### src/rtl/gpio_bank_ctrl.sv
// GPIO bank: OUT/OE control registers, synchronised + debounced inputs,
// per-pin rise/fall interrupts with sticky W1C status and a level irq.
// Ports: clk, rst (async, active high); gpio_in/gpio_out/gpio_oe pin side;
//   wr_en, rd_en, addr, wr_data, rd_data, rd_valid register bus; irq.
module gpio_bank_ctrl #(
  parameter int WIDTH       = 32,
  parameter int SYNC_STAGES = 2,
  parameter int DEBOUNCE    = 4
) (
  input  logic             clk,
  input  logic             rst,
  input  logic [WIDTH-1:0] gpio_in,
  output logic [WIDTH-1:0] gpio_out,
  output logic [WIDTH-1:0] gpio_oe,
  input  logic             wr_en,
  input  logic             rd_en,
  input  logic [2:0]       addr,
  input  logic [WIDTH-1:0] wr_data,
  output logic [WIDTH-1:0] rd_data,
  output logic             rd_valid,
  output logic             irq
);

  localparam logic [2:0] A_OUT  = 3'd0;
  localparam logic [2:0] A_OE   = 3'd1;
  localparam logic [2:0] A_IN   = 3'd2;
  localparam logic [2:0] A_RISE = 3'd3;
  localparam logic [2:0] A_FALL = 3'd4;
  localparam logic [2:0] A_STS  = 3'd5;

  logic [SYNC_STAGES-1:0][WIDTH-1:0] sync_q;
  logic [WIDTH-1:0] s;
  logic [WIDTH-1:0] filt_q;
  logic [WIDTH-1:0] filt_dly_q;

  logic [WIDTH-1:0] out_q, out_d;
  logic [WIDTH-1:0] oe_q, oe_d;
  logic [WIDTH-1:0] rise_en_q, rise_en_d;
  logic [WIDTH-1:0] fall_en_q, fall_en_d;
  logic [WIDTH-1:0] status_q, status_d;
  logic [WIDTH-1:0] rd_data_q, rd_data_d;
  logic [WIDTH-1:0] rd_mux;
  logic [WIDTH-1:0] rise, fall, w1c;
  logic             rd_valid_q;
  logic             irq_q;

  // Synchroniser chain; the last stage feeds the debouncer.
  always_ff @(posedge clk or posedge rst) begin
    if (rst) sync_q <= '0;
    else     sync_q <= {sync_q[SYNC_STAGES-2:0], gpio_in};
  end

  assign s = sync_q[SYNC_STAGES-1];

  if (DEBOUNCE > 0) begin : g_deb
    localparam int CW = $clog2(DEBOUNCE + 1);
    localparam logic [CW-1:0] LAST = CW'(DEBOUNCE - 1);

    logic [WIDTH-1:0][CW-1:0] cnt_q, cnt_d;
    logic [WIDTH-1:0]         filt_d;

    // Any return to the filtered value restarts the count, so short
    // glitches never reach filt_q.
    always_comb begin
      cnt_d  = cnt_q;
      filt_d = filt_q;
      for (int i = 0; i < WIDTH; i++) begin
        if (s[i] == filt_q[i]) begin
          cnt_d[i] = '0;
        end else if (cnt_q[i] == LAST) begin
          filt_d[i] = s[i];
          cnt_d[i]  = '0;
        end else begin
          cnt_d[i] = cnt_q[i] + 1'b1;
        end
      end
    end

    always_ff @(posedge clk or posedge rst) begin
      if (rst) begin
        cnt_q  <= '0;
        filt_q <= '0;
      end else begin
        cnt_q  <= cnt_d;
        filt_q <= filt_d;
      end
    end
  end else begin : g_byp
    always_ff @(posedge clk or posedge rst) begin
      if (rst) filt_q <= '0;
      else     filt_q <= s;
    end
  end

  assign rise = filt_q & ~filt_dly_q & rise_en_q;
  assign fall = ~filt_q & filt_dly_q & fall_en_q;
  assign w1c  = (wr_en && addr == A_STS) ? wr_data : '0;

  always_comb begin
    rd_mux = '0;
    case (addr)
      A_OUT:   rd_mux = out_q;
      A_OE:    rd_mux = oe_q;
      A_IN:    rd_mux = filt_q;
      A_RISE:  rd_mux = rise_en_q;
      A_FALL:  rd_mux = fall_en_q;
      A_STS:   rd_mux = status_q;
      default: rd_mux = '0;
    endcase
  end

  always_comb begin
    out_d     = out_q;
    oe_d      = oe_q;
    rise_en_d = rise_en_q;
    fall_en_d = fall_en_q;
    if (wr_en) begin
      case (addr)
        A_OUT:   out_d     = wr_data;
        A_OE:    oe_d      = wr_data;
        A_RISE:  rise_en_d = wr_data;
        A_FALL:  fall_en_d = wr_data;
        default: ;
      endcase
    end
    // New edges override a simultaneous clear.
    status_d  = (status_q & ~w1c) | rise | fall;
    // Read mux samples pre-write state, so a same-cycle RW reads old data.
    rd_data_d = rd_en ? rd_mux : rd_data_q;
  end

  always_ff @(posedge clk or posedge rst) begin
    if (rst) begin
      out_q      <= '0;
      oe_q       <= '0;
      rise_en_q  <= '0;
      fall_en_q  <= '0;
      status_q   <= '0;
      filt_dly_q <= '0;
      rd_data_q  <= '0;
      rd_valid_q <= 1'b0;
      irq_q      <= 1'b0;
    end else begin
      out_q      <= out_d;
      oe_q       <= oe_d;
      rise_en_q  <= rise_en_d;
      fall_en_q  <= fall_en_d;
      status_q   <= status_d;
      filt_dly_q <= filt_q;
      rd_data_q  <= rd_data_d;
      rd_valid_q <= rd_en;
      irq_q      <= |status_q;
    end
  end

  assign gpio_out = out_q;
  assign gpio_oe  = oe_q;
  assign rd_data  = rd_data_q;
  assign rd_valid = rd_valid_q;
  assign irq      = irq_q;

endmodule

### config.mk
export PLATFORM = ihp-sg13g2
export DESIGN_NAME = gpio_bank_ctrl
export DESIGN_NICKNAME = d
export VERILOG_FILES = /design/src/rtl/gpio_bank_ctrl.sv
export SDC_FILE = /design/constraint.sdc
export NUM_CORES = 1
export LEC_CHECK = 0
export BUFFER_PORTS_ARGS = -buffer_cell sg13g2_buf_2
export CAP_MARGIN = 20
export CORE_ASPECT_RATIO = 0.7
export CORE_MARGIN = 20
export CORE_UTILIZATION = 58
export CTS_CLUSTER_SIZE = 7
export DETAILED_ROUTE_END_ITERATION = 16
export PLACE_DENSITY_LB_ADDON = 0.15
export SYNTH_ARGS = -nofsm -noshare
export SYNTH_HDL_FRONTEND = slang
export SYNTH_SLANG_ARGS = --single-unit
### constraint.sdc
create_clock -name clk -period 14.27 [get_ports clk]
set_clock_uncertainty 0.05 [all_clocks]
set_input_delay 0.7135 -clock clk [delete_from_list [all_inputs] [get_ports clk]]
set_output_delay 0.7135 -clock clk [all_outputs]
set_load 0.02 [all_outputs]
==> results_dict.tcl <==
set metrics [dict create \
    yosys_warnings 1 \
    cts_tree "done" \
    synthXorXnorAreaFrac_pct 2.97 \
    rsz0062_at_grt "false" \
    ctsHtreeMaxLevel 4 \
    max_cap_violations 0 \
    cp_common_cell "buf_1" \
    clk_pin_slew_ns 0.02 \
    p_leak_uw 1.30 \
    synth.distinct_cells 33 \
    slowest_delay_ns 0.26 \
    yosys.area_share.simple_pct 10.7 \
    die_w_um 318 \
    vias_per_cell 6.58 \
    std_cell_rows 50 \
    clock_latency_ns 0.31 \
    grt-ovfl-total 0 \
    pwr-share-seq_pct 57.2 \
    diodes 0 \
    final_common_cell "dfrbpq_1" \
    intPower_uw 3060 \
    avgSynthCellArea_um2 24.0 \
    syn_nets 1375 \
    syn_to_final_growth_pct 16.7 \
    crit_fanout 8 \
    p_sw_uw 740 \
    hold_buffers 0 \
    start_util_pct 59.8 \
    syn-instance-count 1304 \
    cts.sinks 418 \
    fillers 2151 \
    netSwitchingFraction_pct 19.5 \
    cts_setup_buffers 0 \
    final_area_mm2 0.0366 \
    synth-compound-area-share_pct 3.93 \
    crit_path_end_kind "async pin" \
    fin_setup_tns_ns 0 \
    fanout_violations 1 \
    cts-buffers-inserted 77 \
    nWellTaps 0 \
    critPathLaunchType "primary input" \
    core_mm2 0.0524 \
    drt-metal2-wl_um 28800 \
    pre_cts_slack_ns 11.34 \
    dpl_cell_area_mm2 0.0329 \
    die_y_um 234 \
    die_area_mm2 0.0745 \
    drive_gt1_share_pct 16.1 \
    layout_common_cells "418 x dfrbpq_1, 216 x mux2_1, 168 x buf_2, 142 x nor2_1, 126 x buf_1" \
    clk_path_buf_depth 3 \
    cp.arrival_ns 2.69 \
    setup_viol 0 \
    dp_hpwl_um 42400 \
    failed_checks "fanout limit" \
    worst_ep_required_time_ns 14.35 \
    drtIter0Drc 500 \
    drc_errors 0 \
    firstDrtPassIters 5 \
    routed_wirelength_um 56700 \
    synth_comb_area_leader "multiplexers" \
    irDropWorstVdd_v 0.00255 \
    antenna_found_initial 1 \
    grt_pass1_wl_um 86900 \
    ys_seq_elements 418 \
    grt_max_degree 17 \
    p_clk_share_pct 31.2 \
    ys_seq_area_share_pct 65.4 \
    max_freq_mhz 383 \
    holdCritPathClass "reg -> reg" \
    layout_setup_ws_ns 11.66 \
    outcome "finished with violations" \
    gp_congestion 0.543 \
    period_share_pct 18.3 \
    wl_metal3_um 26700 \
    synthFlopType "dfrbpq_1" \
    cp_slowest_cell "buf_1" \
    routedWlPerCell_um 34.8 \
    drv_slew 0 \
    hold_viol 0 \
    ctsResizeCount 0 \
    grt_pass1_vias 11700 \
    power_frac_comb_pct 11.6 \
    synthMuxAreaShare_pct 13.2 \
    ios 169 \
    place.port_buffers 168 \
    track_usage_pct 9.93 \
    synthesis.area_mm2 0.0313 \
    p_per_area_mw_per_mm2 104 \
    cts_root_buf "buf_16" \
    ant_nets 0 \
    final_nets 1697 \
    critPathKind "in -> async" \
    slew_headroom_pct 84.7 \
    wl_metal4_um 1180 \
    path_cells "buf_2 > inv_1 > buf_1 > buf_1 > buf_1 > buf_1 > buf_1 > buf_1 > buf_1 > buf_1" \
    vias 10700 \
    worst_pin_slew_ns 0.385 \
    min_period_ns 2.61 \
]
## cell usage after synthesis (6+ instances only)
cell,number,area share [%]
o21ai_1,40,1.2
buf_1,7,0.16
or2_1,9,0.26
buf_4,11,0.51
a221oi_1,18,0.83
nor2b_1,7,0.20
xnor2_1,64,3.0
inv_1,52,0.90
nand4_1,9,0.31
nor4_1,8,0.28
mux4_1,6,0.73
dfrbpq_1,418,65
buf_2,12,0.35
nand3_1,58,1.7
mux2_1,216,13
buf_8,18,1.4
nor2_1,142,3.3
nand3b_1,64,2.6
nand2_1,65,1.5
a22oi_1,44,1.5
a21oi_1,13,0.38
## critical path, delay by kind of cell
| kind | cells | cell delay [ns] |
|---|---|---|
| buffers and inverters | 10 | 1.96 |
## registers in the layout (all words and copies together) (netlist names)
signal       cells
gpio_oe         32
filt_q          32
fall_en_q       32
irq              1
rise_en_q       32
s               32
filt_dly_q      32
g_deb.cnt_q     96
gpio_out        32
sync_q          32
status_q        32
rd_data         32
rd_valid         1
## through the flow
step | utilization [%] | cells | hold WS (ns) | total power [µW]
3_5_place_dp | 62.7 | 1547 | 0.134 | 2620
3_3_place_gp | 62.7 | 1547 | 0.134 | 2600
6_report | 69.7 | 1629 | 0.139 | 3800
2_1_floorplan | - | 1304 | 0.134 | 2490
4_1_cts | 69.7 | 1629 | 0.132 | 3810
5_1_grt | 69.7 | 1629 | 0.139 | 3930
## layout make-up
cell class / instances / area, µm² / area share, %
sequential: 418 / 20500 / 56.0
clock buffer: 81 / 3670 / 10.0
timing repair buffer: 294 / 2440 / 6.67
inverter: 55 / 308 / 0.843
multi-input combinational: 780 / 9670 / 26.4
clock inverter: 1 / 7.26 / 0.0198
## cell families (layout without fill, tap and decap cells)
group                  count (synthesis)  count (layout)
buffers and inverters                106             431
XOR/XNOR                              64              64
flip-flops                           418             418
multiplexers                         222             222
AO/OA/AOI/OAI                        116             116
AND/OR/NAND/NOR                      378             378
## per-layer routing
metal / share of wire [%] / vias up / track usage [%]
Metal1: - / 5539 / -
Metal2: 51 / 5016 / 23.4
Metal3: 47 / 164 / 16.9
Metal4: 2.1 / 0 / 0
Metal5: 0 / - / 0
## path summary, 6_finish.rpt
check                                             from                       to  slack, ns  depth (start not counted)
worst max-delay path                               rst  gpio_oe[25]$_DFFE_PP0P_      11.66                         10
worst min-delay path              sync_q[26]$_DFF_PP0_          s[26]$_DFF_PP0_       0.14                          0
worst max register to register  status_q[13]$_DFF_PP0_            irq$_DFF_PP0_      13.17                          3
worst min register to register    sync_q[26]$_DFF_PP0_          s[26]$_DFF_PP0_       0.14                          0
max in group clk                               addr[0]   gpio_oe[7]$_DFFE_PP0P_      12.08                          6
min in group asynchronous                          rst    filt_q[7]$_DFFE_PP0P_       0.71                          2
## power by group through the flow
stage          clock (µW)  sequential, µW  combinational (µW)
6_report             1190            2170                 442
5_1_grt              1240            2200                 488
4_1_cts              1190            2170                 445
3_5_place_dp            0            2180                 441
3_3_place_gp            0            2170                 430
2_1_floorplan           0            2190                 303
Note: power is estimated with default switching activity, not from simulation.
